This design was run with modified .lib files in place of the original ASAP7 PDK's. Gate delays, capacitances and power were changed (see the excerpt below), so these are not the results of the original ASAP7. The PDK's .lef, .gds and wire RC files are unchanged.

--- src/rtl/msk_pkg.sv ---
// Shared definitions for the MSK transmit path: framer state type, default
// framing constants and the samples-per-bit default used by the modem models.
package msk_pkg;

    typedef enum logic [2:0] {
        ST_IDLE     = 3'd0,
        ST_PREAMBLE = 3'd1,
        ST_SYNC     = 3'd2,
        ST_PAYLOAD  = 3'd3,
        ST_TAIL     = 3'd4
    } tx_state_e;

    localparam int         SPB_DEFAULT          = 20;
    localparam logic [7:0] PREAMBLE_PAT_DEFAULT = 8'hAA;
    localparam logic [15:0] SYNC_WORD_DEFAULT   = 16'h1ACF;

    function automatic int max3(input int a, input int b, input int c);
        int m;
        m = (a > b) ? a : b;
        return (m > c) ? m : c;
    endfunction

endpackage

--- src/rtl/msk_bit_timer.sv ---
// Sample counter for the serial bit stream: restarts at the first clock of a
// frame, marks the first clock of each bit and flags the last and next-to-last samples.
module msk_bit_timer
    import msk_pkg::*;
#(
    parameter int SPB = SPB_DEFAULT
) (
    input  logic clk,
    input  logic reset,
    input  logic en,
    output logic bit_strobe,
    output logic last_sample,
    output logic pre_last
);

    localparam int             CW       = $clog2(SPB);
    localparam logic [CW-1:0]  CNT_LAST = CW'(SPB - 1);
    localparam logic [CW-1:0]  CNT_PRE  = CW'(SPB - 2);

    logic [CW-1:0] cnt_r;
    logic [CW-1:0] cnt_nx_s;
    logic          run_r;

    // Next sample index: zero while idle and on the first clock of a frame.
    always_comb begin
        cnt_nx_s = '0;
        if (!en || !run_r) begin
            cnt_nx_s = '0;
        end else if (cnt_r == CNT_LAST) begin
            cnt_nx_s = '0;
        end else begin
            cnt_nx_s = cnt_r + CW'(1);
        end
    end

    // Sample counter, run flag and registered bit strobe.
    always_ff @(posedge clk or posedge reset) begin
        if (reset) begin
            cnt_r      <= '0;
            run_r      <= 1'b0;
            bit_strobe <= 1'b0;
        end else begin
            cnt_r      <= cnt_nx_s;
            run_r      <= en;
            bit_strobe <= en && (cnt_nx_s == '0);
        end
    end

    assign last_sample = run_r && (cnt_r == CNT_LAST);
    assign pre_last    = run_r && (cnt_r == CNT_PRE);

endmodule

--- src/rtl/msk_tx_framer.sv ---
// Byte-stream to serial-bit framer feeding the MSK modulator: preamble, sync
// word, payload bytes MSB first and a zero tail, each bit held SPB clocks.
module msk_tx_framer
    import msk_pkg::*;
#(
    parameter int          SPB            = SPB_DEFAULT,
    parameter int          PREAMBLE_BYTES = 4,
    parameter logic [7:0]  PREAMBLE_PAT   = PREAMBLE_PAT_DEFAULT,
    parameter logic [15:0] SYNC_WORD      = SYNC_WORD_DEFAULT,
    parameter int          TAIL_BITS      = 8
) (
    input  logic       clk,
    input  logic       reset,
    input  logic [7:0] s_tdata,
    input  logic       s_tvalid,
    input  logic       s_tlast,
    output logic       s_tready,
    output logic       bit_out,
    output logic       bit_strobe,
    output logic       tx_active,
    output logic       underrun
);

    localparam int             BCW       = $clog2(max3(PREAMBLE_BYTES * 8, 16, TAIL_BITS));
    localparam logic [BCW-1:0] PRE_LAST  = BCW'(PREAMBLE_BYTES * 8 - 1);
    localparam logic [BCW-1:0] SYNC_LAST = BCW'(15);
    localparam logic [BCW-1:0] BYTE_LAST = BCW'(7);
    localparam logic [BCW-1:0] TAIL_LAST = BCW'(TAIL_BITS - 1);

    tx_state_e      state_r, state_nx_s;
    logic [BCW-1:0] bit_cnt_r, bit_cnt_nx_s, bit_cnt_inc_s;
    logic [7:0]     shift_r, shift_nx_s;
    logic           last_r, last_nx_s;
    logic           bit_out_nx_s, active_nx_s, underrun_nx_s, tready_nx_s;
    logic           last_sample_s, pre_last_s;

    msk_bit_timer #(.SPB(SPB)) u_timer (
        .clk         (clk),
        .reset       (reset),
        .en          (active_nx_s),
        .bit_strobe  (bit_strobe),
        .last_sample (last_sample_s),
        .pre_last    (pre_last_s)
    );

    assign bit_cnt_inc_s = bit_cnt_r + BCW'(1);

    // s_tready is registered, so it is raised one clock ahead of each fetch point.
    always_comb begin
        tready_nx_s = 1'b0;
        if (pre_last_s) begin
            tready_nx_s = ((state_r == ST_SYNC) && (bit_cnt_r == SYNC_LAST)) ||
                          ((state_r == ST_PAYLOAD) && (bit_cnt_r == BYTE_LAST) && !last_r);
        end else begin
            tready_nx_s = 1'b0;
        end
    end

    // Framer next state; a fetch point either loads a byte or aborts the frame.
    always_comb begin
        state_nx_s    = state_r;
        bit_cnt_nx_s  = bit_cnt_r;
        shift_nx_s    = shift_r;
        last_nx_s     = last_r;
        bit_out_nx_s  = bit_out;
        active_nx_s   = tx_active;
        underrun_nx_s = 1'b0;
        if (s_tready) begin
            bit_cnt_nx_s = '0;
            if (s_tvalid) begin
                state_nx_s   = ST_PAYLOAD;
                shift_nx_s   = s_tdata;
                last_nx_s    = s_tlast;
                bit_out_nx_s = s_tdata[7];
            end else begin
                state_nx_s    = ST_IDLE;
                underrun_nx_s = 1'b1;
                bit_out_nx_s  = 1'b0;
                active_nx_s   = 1'b0;
            end
        end else begin
            case (state_r)
                ST_IDLE: begin
                    if (s_tvalid) begin
                        state_nx_s   = ST_PREAMBLE;
                        bit_cnt_nx_s = '0;
                        bit_out_nx_s = PREAMBLE_PAT[7];
                        active_nx_s  = 1'b1;
                    end else begin
                        bit_out_nx_s = 1'b0;
                        active_nx_s  = 1'b0;
                    end
                end
                ST_PREAMBLE: begin
                    if (!last_sample_s) begin
                        bit_cnt_nx_s = bit_cnt_r;
                    end else if (bit_cnt_r == PRE_LAST) begin
                        state_nx_s   = ST_SYNC;
                        bit_cnt_nx_s = '0;
                        bit_out_nx_s = SYNC_WORD[15];
                    end else begin
                        bit_cnt_nx_s = bit_cnt_inc_s;
                        bit_out_nx_s = PREAMBLE_PAT[~bit_cnt_inc_s[2:0]];
                    end
                end
                ST_SYNC: begin
                    // The final sync bit always ends at a fetch point; this is only a safe exit.
                    if (!last_sample_s) begin
                        bit_cnt_nx_s = bit_cnt_r;
                    end else if (bit_cnt_r == SYNC_LAST) begin
                        state_nx_s   = ST_IDLE;
                        bit_cnt_nx_s = '0;
                        bit_out_nx_s = 1'b0;
                        active_nx_s  = 1'b0;
                    end else begin
                        bit_cnt_nx_s = bit_cnt_inc_s;
                        bit_out_nx_s = SYNC_WORD[~bit_cnt_inc_s[3:0]];
                    end
                end
                ST_PAYLOAD: begin
                    if (!last_sample_s) begin
                        bit_cnt_nx_s = bit_cnt_r;
                    end else if (bit_cnt_r == BYTE_LAST) begin
                        state_nx_s   = ST_TAIL;
                        bit_cnt_nx_s = '0;
                        bit_out_nx_s = 1'b0;
                    end else begin
                        bit_cnt_nx_s = bit_cnt_inc_s;
                        shift_nx_s   = {shift_r[6:0], 1'b0};
                        bit_out_nx_s = shift_r[6];
                    end
                end
                ST_TAIL: begin
                    if (!last_sample_s) begin
                        bit_cnt_nx_s = bit_cnt_r;
                    end else if (bit_cnt_r == TAIL_LAST) begin
                        state_nx_s   = ST_IDLE;
                        bit_cnt_nx_s = '0;
                        bit_out_nx_s = 1'b0;
                        active_nx_s  = 1'b0;
                    end else begin
                        bit_cnt_nx_s = bit_cnt_inc_s;
                        bit_out_nx_s = 1'b0;
                    end
                end
                default: begin
                    state_nx_s   = ST_IDLE;
                    bit_cnt_nx_s = '0;
                    bit_out_nx_s = 1'b0;
                    active_nx_s  = 1'b0;
                end
            endcase
        end
    end

    // State, datapath and registered outputs.
    always_ff @(posedge clk or posedge reset) begin
        if (reset) begin
            state_r   <= ST_IDLE;
            bit_cnt_r <= '0;
            shift_r   <= 8'h00;
            last_r    <= 1'b0;
            bit_out   <= 1'b0;
            tx_active <= 1'b0;
            underrun  <= 1'b0;
            s_tready  <= 1'b0;
        end else begin
            state_r   <= state_nx_s;
            bit_cnt_r <= bit_cnt_nx_s;
            shift_r   <= shift_nx_s;
            last_r    <= last_nx_s;
            bit_out   <= bit_out_nx_s;
            tx_active <= active_nx_s;
            underrun  <= underrun_nx_s;
            s_tready  <= tready_nx_s;
        end
    end

endmodule

--- config.mk ---
export PLATFORM = asap7
export DESIGN_NAME = msk_tx_framer
export DESIGN_NICKNAME = d
export VERILOG_FILES = /design/src/rtl/msk_pkg.sv /design/src/rtl/msk_bit_timer.sv /design/src/rtl/msk_tx_framer.sv
export SDC_FILE = /design/constraint.sdc
export NUM_CORES = 1
export LEC_CHECK = 0
export BUFFER_PORTS_ARGS = -buffer_cell BUFx4_ASAP7_75t_R
export CAP_MARGIN = 20
export CELL_PAD_IN_SITES_DETAIL_PLACEMENT = 0
export CELL_PAD_IN_SITES_GLOBAL_PLACEMENT = 1
export CORE_MARGIN = 1
export CORE_UTILIZATION = 51
export CORNER = TC
export CTS_CLUSTER_DIAMETER = 10
export DETAILED_ROUTE_END_ITERATION = 10
export PLACE_DENSITY_LB_ADDON = 0.1
export SYNTH_ARGS = -nofsm -noshare
export SYNTH_HDL_FRONTEND = slang
export SYNTH_SLANG_ARGS = --single-unit
export TC_NLDM_LIB_FILES = /design/modified/asap7sc7p5t_AO_RVT_TT_nldm_211120.lib /design/modified/asap7sc7p5t_INVBUF_RVT_TT_nldm_220122.lib /design/modified/asap7sc7p5t_OA_RVT_TT_nldm_211120.lib /design/modified/asap7sc7p5t_SIMPLE_RVT_TT_nldm_211120.lib /design/modified/asap7sc7p5t_SEQ_RVT_TT_nldm_220123.lib
export TNS_END_PERCENT = 30
--- constraint.sdc ---
# times in ps, capacitances in fF
create_clock -name clk -period 634 [get_ports clk]
set_input_delay 126.8 -clock clk [delete_from_list [all_inputs] [get_ports clk]]
set_output_delay 126.8 -clock clk [all_outputs]
set_load 2 [all_outputs]
--- asap7_excerpts/config.mk ---
# From asap7/config.mk (excerpt)
# A value set with ?= is a default, which the design's own settings replace.
export DONT_USE_CELLS          = *x1p*_ASAP7* *xp*_ASAP7*
export DONT_USE_CELLS          += SDF* ICG*
export IO_PLACER_H             ?= M4
export IO_PLACER_V             ?= M5
export PLACE_DENSITY ?= 0.60
export MIN_ROUTING_LAYER       ?= M2
export MIN_CLK_ROUTING_LAYER   ?= M4
export MAX_ROUTING_LAYER       ?= M7
--- asap7_excerpts/tech.lef ---
# From asap7/lef/asap7_tech_1x_201209.lef (excerpt)
LAYER M2
  TYPE ROUTING ;
  DIRECTION HORIZONTAL ;
  WIDTH 0.018 ;
  PITCH 0.045 0.036 ;
END M2
LAYER M3
  TYPE ROUTING ;
  DIRECTION VERTICAL ;
  PITCH 0.036 ;
  WIDTH 0.018 ;
END M3
LAYER M4
  TYPE ROUTING ;
  DIRECTION HORIZONTAL ;
  PITCH 0.048 ;
  WIDTH 0.024 ;
END M4
LAYER M5
  TYPE ROUTING ;
  DIRECTION VERTICAL ;
  PITCH 0.048 ;
  WIDTH 0.024 ;
END M5
LAYER M6
  TYPE ROUTING ;
  DIRECTION HORIZONTAL ;
  PITCH 0.064 ;
  WIDTH 0.032 ;
END M6
LAYER M7
  TYPE ROUTING ;
  DIRECTION VERTICAL ;
  PITCH 0.064 ;
  WIDTH 0.032 ;
  TYPE ROUTING ;
  DIRECTION VERTICAL ;
END M7
# From asap7/lef/asap7sc7p5t_28_R_1x_220121a.lef (excerpt)
SITE asap7sc7p5t
  CLASS CORE ;
  SIZE 0.054 BY 0.270 ;
END asap7sc7p5t
--- asap7_excerpts/setRC.tcl ---
# From asap7/setRC.tcl (excerpt)
# kohm/um and fF/um, for estimates until the routed wires are extracted.
set_layer_rc -layer M2 -resistance 4.62311E-02 -capacitance 1.84542E-01
set_layer_rc -layer M3 -resistance 3.63251E-02 -capacitance 1.53955E-01
set_layer_rc -layer M4 -resistance 2.03083E-02 -capacitance 1.89434E-01
set_layer_rc -layer M5 -resistance 1.93005E-02 -capacitance 1.71593E-01
set_layer_rc -layer M6 -resistance 1.18619E-02 -capacitance 1.76146E-01
set_layer_rc -layer M7 -resistance 1.25311E-02 -capacitance 1.47030E-01
set_wire_rc -signal -resistance 3.23151E-02 -capacitance 1.73323E-01
set_wire_rc -clock -resistance 5.13971E-02 -capacitance 1.44549E-01
--- asap7_excerpts/modified/cells.lib ---
/* Modified .lib (not the original ASAP7 values) */
/* Excerpt of the modified library that the flow read. Cells: for some kinds of gate, the type with
   the most total area after synthesis of run 1. It also covers part of the worst setup path after
   layout of run 1. Some of that path's arcs have their delay table, with only the index points near
   the path's slews and loads. Further tables are examples, with their first few index points only.
   All files have the units and conditions of the first. Other cells, attributes and tables are
   omitted. */
/* /design/modified/asap7sc7p5t_AO_RVT_TT_nldm_211120.lib (modified) */
library (asap7sc7p5t_AO_RVT_TT_nldm_211120) {
  delay_model : table_lookup;
  capacitive_load_unit (1,ff);
  leakage_power_unit : "1pW";
  time_unit : "1ps";
  voltage_unit : "1V";
  nom_voltage : 0.7;
  lu_table_template (delay_template_7x7_x1) {
    variable_1 : input_net_transition;
    variable_2 : total_output_net_capacitance;
  }
  cell (AO21x1_ASAP7_75t_R) {
    area : 0.08748;
    leakage_power () {
      value : 59.4532;
    }
    pin (Y) {
      direction : output;
      function : "(A1 * A2) + (B)";
      timing () {
        related_pin : "A1";
        timing_sense : positive_unate;
        timing_type : combinational;
        cell_rise (delay_template_7x7_x1) {
          index_1 ("5, 10, 20");
          index_2 ("0.72, 1.44");
          values ( \
            "12.1165, 14.4947", \
            "12.9216, 15.2986", \
            "14.4005, 16.78" \
          );
        }
      }
    }
    pin (A1) {
      direction : input;
      capacitance : 0.589387;
    }
    pin (A2) {
      direction : input;
      capacitance : 0.604221;
    }
    pin (B) {
      direction : input;
      capacitance : 0.604981;
    }
  }
}
/* /design/modified/asap7sc7p5t_INVBUF_RVT_TT_nldm_220122.lib (modified) */
library (asap7sc7p5t_INVBUF_RVT_TT_nldm_211120) {
  lu_table_template (delay_template_7x7_x1) {
    variable_1 : input_net_transition;
    variable_2 : total_output_net_capacitance;
  }
  cell (BUFx2_ASAP7_75t_R) {
    area : 0.0729;
    leakage_power () {
      value : 102.319;
    }
    pin (Y) {
      direction : output;
      function : "A";
    }
    pin (A) {
      direction : input;
      capacitance : 0.454137;
    }
  }
  cell (BUFx4_ASAP7_75t_R) {
    area : 0.10206;
    pin (Y) {
      direction : output;
      function : "A";
      timing () {
        related_pin : "A";
        timing_sense : positive_unate;
        timing_type : combinational;
        cell_rise (delay_template_7x7_x1) {
          index_1 ("80, 160");
          index_2 ("2.88, 5.76, 11.52");
          values ( \
            "37.4485, 40.729, 46.1756", \
            "48.5987, 52.1672, 57.7023" \
          );
        }
      }
    }
    pin (A) {
      direction : input;
      capacitance : 0.457938;
    }
  }
  cell (INVx1_ASAP7_75t_R) {
    area : 0.04374;
    leakage_power () {
      value : 31.2069;
    }
    pin (Y) {
      direction : output;
      function : "!A";
      timing () {
        related_pin : "A";
        timing_sense : negative_unate;
        timing_type : combinational;
        cell_rise (delay_template_7x7_x1) {
          index_1 ("40, 80");
          index_2 ("11.52, 23.04, 46.08");
          values ( \
            "39.3832, 67.9127, 125.238", \
            "49.1105, 77.5089, 134.515" \
          );
        }
      }
    }
    pin (A) {
      direction : input;
      capacitance : 0.458747;
    }
  }
}
/* /design/modified/asap7sc7p5t_OA_RVT_TT_nldm_211120.lib (modified) */
library (asap7sc7p5t_OA_RVT_TT_nldm_211120) {
  lu_table_template (delay_template_7x7_x1) {
    variable_1 : input_net_transition;
    variable_2 : total_output_net_capacitance;
  }
  power_lut_template (power_template_7x7_x1) {
    variable_1 : input_transition_time;
    variable_2 : total_output_net_capacitance;
  }
  cell (OA21x2_ASAP7_75t_R) {
    area : 0.10206;
    leakage_power () {
      value : 62.2377;
    }
    pin (Y) {
      direction : output;
      function : "(A1 * B) + (A2 * B)";
      timing () {
        related_pin : "A1";
        timing_sense : positive_unate;
        timing_type : combinational;
        cell_rise (delay_template_7x7_x1) {
          index_1 ("5, 10");
          index_2 ("1.44, 2.88");
          values ( \
            "17.2486, 20.2644", \
            "18.4923, 21.5061" \
          );
        }
      }
      internal_power () {
        related_pin : "B";
        when : "(!A1 * A2)";
        rise_power (power_template_7x7_x1) {
          index_1 ("5, 10");
          index_2 ("1.44, 2.88");
          values ( \
            "0.108128, 0.113353", \
            "0.105823, 0.110891" \
          );
        }
      }
    }
    pin (A1) {
      direction : input;
      capacitance : 0.410466;
    }
    pin (A2) {
      direction : input;
      capacitance : 0.432819;
    }
    pin (B) {
      direction : input;
      capacitance : 0.423764;
    }
  }
}
/* /design/modified/asap7sc7p5t_SIMPLE_RVT_TT_nldm_211120.lib (modified) */
library (asap7sc7p5t_SIMPLE_RVT_TT_nldm_211120) {
  lu_table_template (delay_template_7x7_x1) {
    variable_1 : input_net_transition;
    variable_2 : total_output_net_capacitance;
  }
  power_lut_template (power_template_7x7_x1) {
    variable_1 : input_transition_time;
    variable_2 : total_output_net_capacitance;
  }
  cell (AND2x2_ASAP7_75t_R) {
    area : 0.08748;
    leakage_power () {
      value : 80.8844;
    }
    pin (Y) {
      direction : output;
      function : "(A * B)";
      timing () {
        related_pin : "A";
        timing_sense : positive_unate;
        timing_type : combinational;
        cell_rise (delay_template_7x7_x1) {
          index_1 ("5, 10");
          index_2 ("1.44, 2.88, 5.76");
          values ( \
            "12.5578, 14.8735, 18.8967", \
            "13.3406, 15.6493, 19.688" \
          );
        }
      }
    }
    pin (A) {
      direction : input;
      capacitance : 0.338328;
    }
    pin (B) {
      direction : input;
      capacitance : 0.368425;
    }
  }
  cell (NAND2x1_ASAP7_75t_R) {
    area : 0.08748;
    leakage_power () {
      value : 35.5818;
    }
    pin (Y) {
      direction : output;
      function : "(!A) + (!B)";
      timing () {
        related_pin : "A";
        timing_sense : negative_unate;
        timing_type : combinational;
        cell_rise (delay_template_7x7_x1) {
          index_1 ("5, 10, 20");
          index_2 ("0.72, 1.44, 2.88");
          values ( \
            "5.60363, 7.2043, 10.3263", \
            "6.52995, 8.18316, 11.2947", \
            "8.50538, 10.1274, 13.2776" \
          );
        }
      }
      internal_power () {
        related_pin : "B";
        rise_power (power_template_7x7_x1) {
          index_1 ("5, 10, 20");
          index_2 ("0.72, 1.44");
          values ( \
            "0.211346, 0.219753", \
            "0.203031, 0.209618", \
            "0.194806, 0.199818" \
          );
        }
      }
    }
    pin (A) {
      direction : input;
      capacitance : 0.732735;
    }
    pin (B) {
      direction : input;
      capacitance : 0.732845;
    }
  }
  cell (NOR2x1_ASAP7_75t_R) {
    area : 0.08748;
    leakage_power () {
      value : 44.3139;
    }
    pin (Y) {
      direction : output;
      function : "(!A * !B)";
      timing () {
        related_pin : "A";
        timing_sense : negative_unate;
        timing_type : combinational;
        cell_rise (delay_template_7x7_x1) {
          index_1 ("5, 10, 20");
          index_2 ("0.72, 1.44");
          values ( \
            "5.7926, 7.54369", \
            "6.73104, 8.49596", \
            "8.22103, 10.1849" \
          );
        }
      }
    }
    pin (A) {
      direction : input;
      capacitance : 0.851156;
    }
    pin (B) {
      direction : input;
      capacitance : 0.864603;
    }
  }
  cell (OR3x1_ASAP7_75t_R) {
    area : 0.08748;
    leakage_power () {
      value : 64.2112;
    }
    pin (Y) {
      direction : output;
      function : "(A) + (B) + (C)";
      timing () {
        related_pin : "A";
        timing_sense : positive_unate;
        timing_type : combinational;
        cell_rise (delay_template_7x7_x1) {
          index_1 ("5, 10");
          index_2 ("0.72, 1.44, 2.88");
          values ( \
            "11.1759, 13.7466, 18.6318", \
            "12.5835, 15.1493, 20.0422" \
          );
        }
      }
    }
    pin (A) {
      direction : input;
      capacitance : 0.514613;
    }
    pin (B) {
      direction : input;
      capacitance : 0.481164;
    }
    pin (C) {
      direction : input;
      capacitance : 0.481413;
    }
  }
  cell (TIEHIx1_ASAP7_75t_R) {
    area : 0.04374;
    leakage_power () {
      value : 0.508563;
    }
    pin (H) {
      direction : output;
      function : "1";
    }
  }
  cell (XOR2x2_ASAP7_75t_R) {
    area : 0.16038;
    leakage_power () {
      value : 172.292;
    }
    pin (Y) {
      direction : output;
      function : "(A * !B) + (!A * B)";
      timing () {
        related_pin : "A";
        timing_sense : positive_unate;
        timing_type : combinational;
        when : "!B";
        cell_rise (delay_template_7x7_x1) {
          index_1 ("5, 10, 20");
          index_2 ("1.44, 2.88");
          values ( \
            "13.6624, 15.9795", \
            "14.3779, 16.6934", \
            "15.7045, 18.0092" \
          );
        }
      }
    }
    pin (A) {
      direction : input;
      capacitance : 0.79192;
    }
    pin (B) {
      direction : input;
      capacitance : 0.835947;
    }
  }
}
/* /design/modified/asap7sc7p5t_SEQ_RVT_TT_nldm_220123.lib (modified) */
library (asap7sc7p5t_SEQ_RVT_TT_nldm_220123) {
  lu_table_template (delay_template_7x7) {
    variable_1 : input_net_transition;
    variable_2 : total_output_net_capacitance;
  }
  power_lut_template (passive_power_template_7x1) {
    variable_1 : input_transition_time;
  }
  cell (DFFASRHQNx1_ASAP7_75t_R) {
    area : 0.37908;
    leakage_power () {
      value : 173.133;
    }
    pin (QN) {
      direction : output;
      function : "IQN";
      timing () {
        related_pin : "CLK";
        timing_sense : non_unate;
        timing_type : rising_edge;
        cell_fall (delay_template_7x7) {
          index_1 ("20, 40");
          index_2 ("5.76, 11.52");
          values ( \
            "78.0213, 97.6967", \
            "83.1826, 102.872" \
          );
        }
      }
    }
    pin (CLK) {
      direction : input;
      capacitance : 0.45827;
      internal_power () {
        when : "(!D * !RESETN * !SETN * !QN)";
        rise_power (passive_power_template_7x1) {
          index_1 ("5, 10");
          values ( \
            "0.165549, 0.163747" \
          );
        }
      }
    }
    pin (D) {
      direction : input;
      capacitance : 0.556062;
    }
    pin (RESETN) {
      direction : input;
      capacitance : 0.732392;
    }
    pin (SETN) {
      direction : input;
      capacitance : 1.06866;
    }
    ff (IQN,IQNN) {
      clear : "!SETN";
      clocked_on : "CLK";
      next_state : "!D";
      preset : "!RESETN";
    }
  }
}
Results with the modified .lib:
Cells and area after synthesis of run 1, for the excerpt's cell types
- instances and area (library cell ; number ; total area (um2)):
    DFFASRHQNx1 ; 26 ; 9.856
    NAND2x1 ; 21 ; 1.837
    OA21x2 ; 18 ; 1.837
    BUFx2 ; 17 ; 1.239
    AND2x2 ; 11 ; 0.962
    AO21x1 ; 11 ; 0.962
    OR3x1 ; 10 ; 0.875
    INVx1 ; 19 ; 0.831
    NOR2x1 ; 6 ; 0.525
    XOR2x2 ; 3 ; 0.481
    TIEHIx1 ; 1 ; 0.044
    types not in the excerpt (24) ; 67 ; 8.150
    total ; 210 ; 27.600

Slew, load and delay along the final worst setup path of run 1
Extracted parasitics: loads include the wires, and delays are computed at the effective capacitance, not at the whole load.
- path kind: reg-to-output
- clock arrival at the launching flip-flop: 40.5 ps
- arc by arc (library cell ; timing arc ; edge in and out ; wire delay to the input (ps) ; slew at the input (ps) ; fanout ; load (fF) ; cell delay (ps)):
    DFFASRHQNx1 ; CLK to QN ; rise to fall ; 0.0 ; 36.6 ; 13 ; 7.99 ; 89.1
    INVx1 ; A to Y ; fall to rise ; 1.5 ; 68.0 ; 20 ; 15.05 ; 53.3
    BUFx4 ; A to Y ; rise to rise ; 2.6 ; 92.8 ; 1 ; 2.18 ; 38.4
- arrival: 225.5 ps
- data required time: 507.2 ps
- slack: 281.7 ps

Results with the modified .lib:
==> results of run 1 <==
## final timing paths
check,from,to,slack (ps),depth (start not counted)
setup / recovery,s_tready$_DFF_PP0_,s_tready,282,2
hold / removal,shift_r[0]$_DFFE_PP0P_,shift_r[0]$_DFFE_PP0P_,52,2
setup reg to reg,s_tready$_DFF_PP0_,shift_r[2]$_DFFE_PP0P_,365,6
hold reg to reg,shift_r[0]$_DFFE_PP0P_,shift_r[0]$_DFFE_PP0P_,52,2
max in group asynchronous,reset,state_r[1]$_DFFE_PP0P_,489,2
min in group asynchronous,reset,u_timer.cnt_r[4]$_DFF_PP0_,117,2
## stage by stage
step,power [mW],utilization [%],setup WS (ps)
finish,0.04089,57.21,281.7
global route,0.04223,57.21,270.9
detailed placement,0.02342,56.78,333.0
global placement,0.02338,56.78,337.0
floorplan,0.02153,-,394.3
CTS,0.04076,57.21,281.9
## per-layer routing
metal	global-route usage, %	vias to the layer above	part of all wire [%]
M5	2.105	0	2.6
M7	0	-	0
M6	0	0	0
M2	15.78	1056	40
M3	13.53	113	50
M1	-	712	-
M4	1.266	14	7.5
## power by group
group          internal, mW  switching, mW  leakage, nW  total (mW)
clock               0.00386         0.0143        0.153      0.0182
combinational       0.00126        0.00261         10.5     0.00388
sequential           0.0189              0         2.51      0.0189
total                0.0240         0.0169         13.2      0.0409
## registers in the layout, summed over array words and instances, names as in the netlist
| register | count |
|---|---|
| shift_r | 7 |
| bit_cnt_r | 5 |
| u_timer.cnt_r | 5 |
| state_r | 3 |
| bit_out | 1 |
| last_r | 1 |
| s_tready | 1 |
| u_timer.bit_strobe | 1 |
| u_timer.run_r | 1 |
| underrun | 1 |
## cell usage after synthesis, types with 3 or more instances
master       instances  area, um2
OR2x2                5     0.4374
AND4x1               5     0.5103
INVx1               19     0.8311
AOI21x1              3     0.3499
BUFx2               17      1.239
OR5x1                3     0.3499
AND2x2              11     0.9623
BUFx6f               6     0.8748
NAND2x1             21      1.837
NOR2x1               6     0.5249
OA21x2              18      1.837
DFFASRHQNx1         26      9.856
OR3x1               10     0.8748
AND3x1               7     0.6124
OAI21x1              9      1.050
OR4x1                7     0.7144
AO21x1              11     0.9623
XOR2x2               3     0.4811
## cells by family after synthesis
logic type	after synthesis	synth area share, %
compound gates	53	21.76
buf+inv	47	13.10
simple gates	78	26.31
flops	26	35.71
other cells	1	0.1585
xor+xnor	5	2.958
## layout make-up
cell class	instances	area, um2
inverters	19	0.8311
flip-flops and latches	26	9.856
clock buffers	3	0.2187
fillers	285	21.90
repair buffers	16	1.633
multi-input cells	136	14.08
tie cells	26	1.137
well taps	52	1.516
## critical path: cells and delay by family, from the launching register on
kind                   cells  cell delay, ps
buffers and inverters      2              92
flip-flops                 1              89
==> flow_summary.ini, run 1 <==
[routing]
wl_m3_um = 232
via_per_inst = 6.817
ant_nets = 0
drt_iter0_drc = 35
drc_errors = 0
wl_m4_um = 35
via_count = 1895
wl_per_cell_um = 1.676
firstDrtPassIters = 4
wl_um = 466
wl_m2_um = 186

[layout]
drive_gt1_share_pct = 26.99
final_area_um2 = 29.28
syn_to_final_growth_pct = 6.075
diodes = 0
nNetsFinal = 240
layout_common_cells = 26 x DFFASRHQNx1, 26 x TIEHIx1, 21 x NAND2x1
fin_cells = 278

[cts]
cts_resized = 0
path_clk_slew_ps = 37
h-tree-depth = 1
clock_latency_ps = 41
clock_sinks = 26
cts_setup_buffers = 0
cts_hold_buffers = 0
cts_buffers = 3
cts-root-buf = BUFx2
cts_tree = done
clockBufferDepth = 2

[critical_path]
worstPathCellList = INVx1 > BUFx4
critPathMaxStageDelay_ps = 89
critical-path-slowest-cell = DFFASRHQNx1
startpoint_type = flip-flop
worstPathMaxFanout = 20
crit_type = flip-flop to output port
cp.arrival_ps = 226
worstPathRequired_ps = 507
critPathCaptureType = output port

[sta]
rsz0062_at_grt = false
fin_crit_sh_pct = 55.57
setup_viol = 0
layout_min_cycle_time_ps = 352.3
fmax_ghz = 2.838
tightestPinTransition_ps = 139.7
hold_viol_final = 0
fin_skew_ps = 4.764
whs_ps = 52.38
slew_headroom_pct = 56.34
finalMaxSlewViolations = 0
finalSetupTns_ps = 0

[placement]
port_buffers = 16
place_inst = 275
place_area_um2 = 29.06
dp_hpwl_um = 340.8
gp_congestion = 0.5396

[die]
dieArea_um2 = 87.53
rows = 26
dieHeight_um = 9.356
io_pins = 17
die_w_um = 9.356
initial_utilization_pct = 53.93
core-area_um2 = 51.18

[grt]
grt_overflow_total = 0
grt_max_degree = 27
grt_pass1_vias = 1723
grt_pass1_wl_um = 780
grt_use_total_pct = 6.737

[synth]
yosysSeqAreaShare_pct = 35.71
ys_types = 35
synth_cells = 210
synth.avg_cell_area_um2 = 0.1314
ys_warn_count = 1
synthFlopType = DFFASRHQNx1
async_reset_ff_share_pct = 100.0
synth_area_um2 = 27.60
yosys_register_bits = 26

[run]
maxCapViolCount = 0

[power]
power_density_nw_per_um2 = 1397
leakage_nw = 13.19
ir_worst_vdd_mv = 0.5510

[hold_path]
hold_class = flip-flop to flip-flop

[run_status]
outcome = complete, no violations
Power figures use the tool's default switching activity.
==> run 2, diff against run 1 <==
- CORE_UTILIZATION: 51 -> 48
- clock period: 634 -> 340 ps (I/O delays scaled with it)
Results with the modified .lib:
==> run 2 against run 1 <==
Effect of this change: worst hold slack worse by 18 ps; routed wire length up 1.1%; sequential cell count unchanged; critical path depth rose by 1; final area rose by 0.50%; core utilization fell by 3.4 points; global-route usage about the same; clock skew about the same; register-to-register slack got worse by 280 ps; via count decreased by 1.8%; non-clock buffer count up 1; largest power group unchanged; highest routed layer unchanged.
==> flow_summary.ini, run 2 (same netlist as run 1, synthesis figures left out) <==
[critical_path]
path_depth = 3
reg2reg_depth = 6
worstPathMaxFanout = 19
crit_type = flip-flop to output port
startpoint_type = flip-flop
worstPathCellList = INVx1 > BUFx3 > BUFx4
critical-path-slowest-cell = DFFASRHQNx1
critPathCaptureType = output port
cp.arrival_ps = 207
critPathMaxStageDelay_ps = 90
worstPathRequired_ps = 272
critical_path.top_delay_family = flip-flops
worst-path-buf-inv = 3

[placement]
place_area_um2 = 29.20
dp_hpwl_um = 352.9
port_buffers = 16
gp_congestion = 0.5761

[grt]
grt_overflow_total = 0
grt_use_total_pct = 6.703
grt_pass1_wl_um = 796
grt_max_degree = 27
grt_pass1_vias = 1708

[routing]
firstDrtPassIters = 4
wl_um = 471
drt_iter0_drc = 45
wl_m3_um = 231
drc_errors = 0
ant_nets = 0
wl_m2_um = 192
wl_m4_um = 39
wl_per_cell_um = 1.676
via_per_inst = 6.623
highest_layer = M5
via_count = 1861

[sta]
fin_skew_ps = 4.729
setup_viol = 0
fin_crit_sh_pct = 80.89
tightestPinTransition_ps = 139.3
finalSetupTns_ps = 0
fmax_ghz = 3.636
hold_viol_final = 0
finalMaxSlewViolations = 0
layout_min_cycle_time_ps = 275.0
slew_headroom_pct = 56.47
rsz0062_at_grt = false

[run]
maxCapViolCount = 0

[cts]
cts_setup_buffers = 0
cts_resized = 0
path_clk_slew_ps = 36
cts_hold_buffers = 0
cts-root-buf = BUFx2
h-tree-depth = 1
clock_latency_ps = 41
clock_sinks = 26
clockBufferDepth = 2
cts_tree = done
cts_buffers = 3

[die]
die_w_um = 9.582
dieArea_um2 = 91.81
core-area_um2 = 54.72
io_pins = 17
initial_utilization_pct = 50.44
dieHeight_um = 9.582
rows = 27

[layout]
drive_gt1_share_pct = 27.31
syn_to_final_growth_pct = 6.603
final_area_um2 = 29.42
regMostFlops = shift_r
reg_top3 = shift_r: 7 flops, bit_cnt_r: 5 flops, u_timer.cnt_r: 5 flops
regArea_um2 = 9.856
multi_input_area_um2 = 14.08
layout_common_cells = 26 x DFFASRHQNx1, 26 x TIEHIx1, 21 x NAND2x1
largest_reg_flops = 7
fillers = 310
diodes = 0
nNetsFinal = 241

[run_status]
outcome = complete, no violations

[power]
ir_worst_vdd_mv = 1.011
power_density_nw_per_um2 = 2552
leakage_nw = 13.34

[hold_path]
hold_class = input port to flip-flop
whs_path_depth = 2
[run 2: changes by cell type in the layout (fill, tap and decap cells not counted)]
cell	previous run	this run
BUFx3	0	1
[run 2: layout make-up]
type	instances	share of cell area [%]
multi-input cells	136	47.87
flip-flops and latches	26	33.50
well taps	54	5.352
tie cells	26	3.865
repair buffers	17	5.847
clock buffers	3	0.7433
inverters	19	2.825
[run 2: worst paths after layout]
check,from,end,slack (ps)
worst max register to register,state_r[2]$_DFFE_PP0P_,bit_cnt_r[1]$_DFFE_PP0P_,84
max in group asynchronous,reset,last_r$_DFFE_PP0P_,253
worst min register to register,shift_r[0]$_DFFE_PP0P_,shift_r[0]$_DFFE_PP0P_,51
worst max-delay path,s_tready$_DFF_PP0_,s_tready,65
worst min-delay path,s_tvalid,underrun$_DFF_PP0_,35
min in group asynchronous,reset,underrun$_DFF_PP0_,58
[run 2: metrics by stage]
| step | util, % | setup WS [ps] | total power, mW | std cells | hold slack (ps) |
|---|---|---|---|---|---|
| after detailed placement | 53.37 | 88.80 | 0.04365 | 278 | 53.40 |
| final | 53.77 | 64.97 | 0.07510 | 281 | 34.60 |
| after CTS | 53.77 | 65.37 | 0.07573 | 281 | 34.62 |
| after floorplan | - | 112.3 | 0.04013 | 235 | 51.57 |
| after global placement | 53.37 | 93.27 | 0.04356 | 278 | 52.57 |
| after global routing | 53.77 | 55.84 | 0.07888 | 281 | 32.13 |
[run 2: where the power goes]
group / total [mW] / leakage [nW] / switching, mW / internal (mW)
clock: 0.0327 / 0.153 / 0.0256 / 0.00718
combinational: 0.00719 / 10.7 / 0.00483 / 0.00235
sequential: 0.0352 / 2.51 / 0 / 0.0352
total: 0.0751 / 13.3 / 0.0304 / 0.0447
[run 2: routing by layer]
layer | vias to the layer above | global-route usage, %
M7 | - | 0
M6 | 0 | 0
M5 | 0 | 1.620
M4 | 11 | 1.734
M3 | 92 | 13.62
M2 | 1044 | 15.59
M1 | 714 | -
==> run 3, diff against run 2 <==
- clock period: 340 -> 278 ps (I/O delays scaled with it)
Results with the modified .lib:
==> run 3 against run 2 <==
Effect of this change: register-to-register slack worse by 46 ps; sequential cell count unchanged; clock skew down 0.056 ps; largest power group unchanged; highest routed layer unchanged.
==> flow_summary.ini, run 3 (same netlist as run 1, synthesis figures left out) <==
[run_status]
outcome = complete, no violations

[grt]
use_m3_pct = 13.58
grt_pass1_vias = 1740
grt_busiest_layer = M2
grt_pass1_wl_um = 783
grtUsagem2_pct = 15.54
grt_use_total_pct = 6.625
grt_max_degree = 27
grt_util_m4_pct = 1.323
grt_overflow_total = 0

[layout]
regArea_um2 = 9.856
fin_cells = 288
fillers = 321
diodes = 0
regMostFlops = shift_r
largest_reg_flops = 7
drive_gt1_share_pct = 29.49
layout_common_cells = 26 x DFFASRHQNx1, 26 x TIEHIx1, 21 x NAND2x1
multi_input_area_um2 = 14.08
nNetsFinal = 247
reg_top3 = shift_r: 7 flops, bit_cnt_r: 5 flops, u_timer.cnt_r: 5 flops
syn_to_final_growth_pct = 8.716

[cts]
cts_hold_buffers = 0
cts-root-buf = BUFx2
cts_setup_buffers = 0
h-tree-depth = 1
clockBufferDepth = 2
clock_latency_ps = 41
clock_sinks = 26
cts_resized = 0
cts_tree = done
cts_buffers = 3
path_clk_slew_ps = 37

[sta]
layout_min_cycle_time_ps = 244.9
rsz0062_at_grt = false
finalSetupTns_ps = 0
fin_skew_ps = 4.673
hold_viol_final = 0
finalMaxSlewViolations = 0
fmax_ghz = 4.083
worst_slack_ps = 33.09
fin_crit_sh_pct = 88.10
setup_viol = 0
slew_headroom_pct = 55.90
tightestPinTransition_ps = 141.1

[routing]
via_per_inst = 6.535
wl_per_cell_um = 1.618
via_count = 1882
wl_um = 466
drt_iter0_drc = 30
firstDrtPassIters = 2
ant_nets = 0
drc_errors = 0

[run]
maxCapViolCount = 0

[critical_path]
critPathMaxStageDelay_ps = 75
cp.arrival_ps = 189
worstPathRequired_ps = 222
regToRegSetupSlack_ps = 38
worstPathCellList = INVx1 > BUFx3 > BUFx4
startpoint_type = flip-flop
worst-path-buf-inv = 3
critical_path.top_delay_family = flip-flops
crit_type = flip-flop to output port
critical-path-slowest-cell = DFFASRHQNx1
critPathCaptureType = output port
worstPathMaxFanout = 19

[die]
rows = 27
die_w_um = 9.582
dieHeight_um = 9.582
dieArea_um2 = 91.81
core-area_um2 = 54.72
io_pins = 17
initial_utilization_pct = 50.44

[placement]
place_inst = 284
place_ws_ps = 45.10
gp_congestion = 0.5282
dp_hpwl_um = 351.1
port_buffers = 16

[power]
ir_worst_vdd_mv = 1.226
power_density_nw_per_um2 = 3141
leakage_nw = 14.30
fin_total_pwr_mw = 0.09425

[hold_path]
hold_class = input port to flip-flop
[run 3: changes by cell type in the layout (fill, tap and decap cells not counted), sizes merged]
cell and delta:
BUF +6, INV +1
[run 3: final cells by class]
cell class / count / area share [%]
Multi-Input combinational cell: 136 / 46.94
Sequential cell: 26 / 32.85
Timing Repair Buffer: 23 / 7.483
Tap cell: 54 / 5.248
Tie cell: 26 / 3.790
Inverter: 19 / 2.770
Clock buffer: 3 / 0.7289
Clock inverter: 1 / 0.1944
[run 3: metal layers]
metal | vias to the layer above | part of all wire [%] | wire length [um]
M3 | 74 | 51 | 237
M6 | 0 | 0 | 0
M7 | - | 0 | 0
M5 | 0 | 1.7 | 8
M2 | 1071 | 41 | 191
M1 | 727 | - | -
M4 | 10 | 6.2 | 29
[run 3: per-stage QoR]
stage,cell area (um2),hold WS (ps),utilization (%)
after global routing,30.01,19.75,54.84
after floorplan,28.69,50.87,-
final,30.01,21.45,54.84
after global placement,29.73,52.72,54.33
after detailed placement,29.73,53.08,54.33
after CTS,30.01,21.40,54.84
[run 3: worst reg2reg max path: cells and delay by family, from the launching register on]
| family | cells | stage delay [ps] |
|---|---|---|
| buf+inv | 1 | 24 |
| simple gates | 3 | 72 |
| compound gates | 3 | 60 |
| flops | 1 | 71 |
[run 3: final timing paths]
path | startpoint | end | depth (start not counted)
max | s_tready$_DFF_PP0_ | s_tready | 3
min | s_tvalid | underrun$_DFF_PP0_ | 2
max reg2reg | u_timer.cnt_r[3]$_DFF_PP0_ | bit_cnt_r[3]$_DFFE_PP0P_ | 7
min reg2reg | shift_r[0]$_DFFE_PP0P_ | shift_r[0]$_DFFE_PP0P_ | 2
max in group asynchronous | reset | bit_cnt_r[0]$_DFFE_PP0P_ | 2
min in group asynchronous | reset | underrun$_DFF_PP0_ | 2
[run 3: power by group]
part | switching, mW | internal (mW)
Combinational | 0.00592 | 0.00287
Clock | 0.0331 | 0.00940
Sequential | 0 | 0.0430
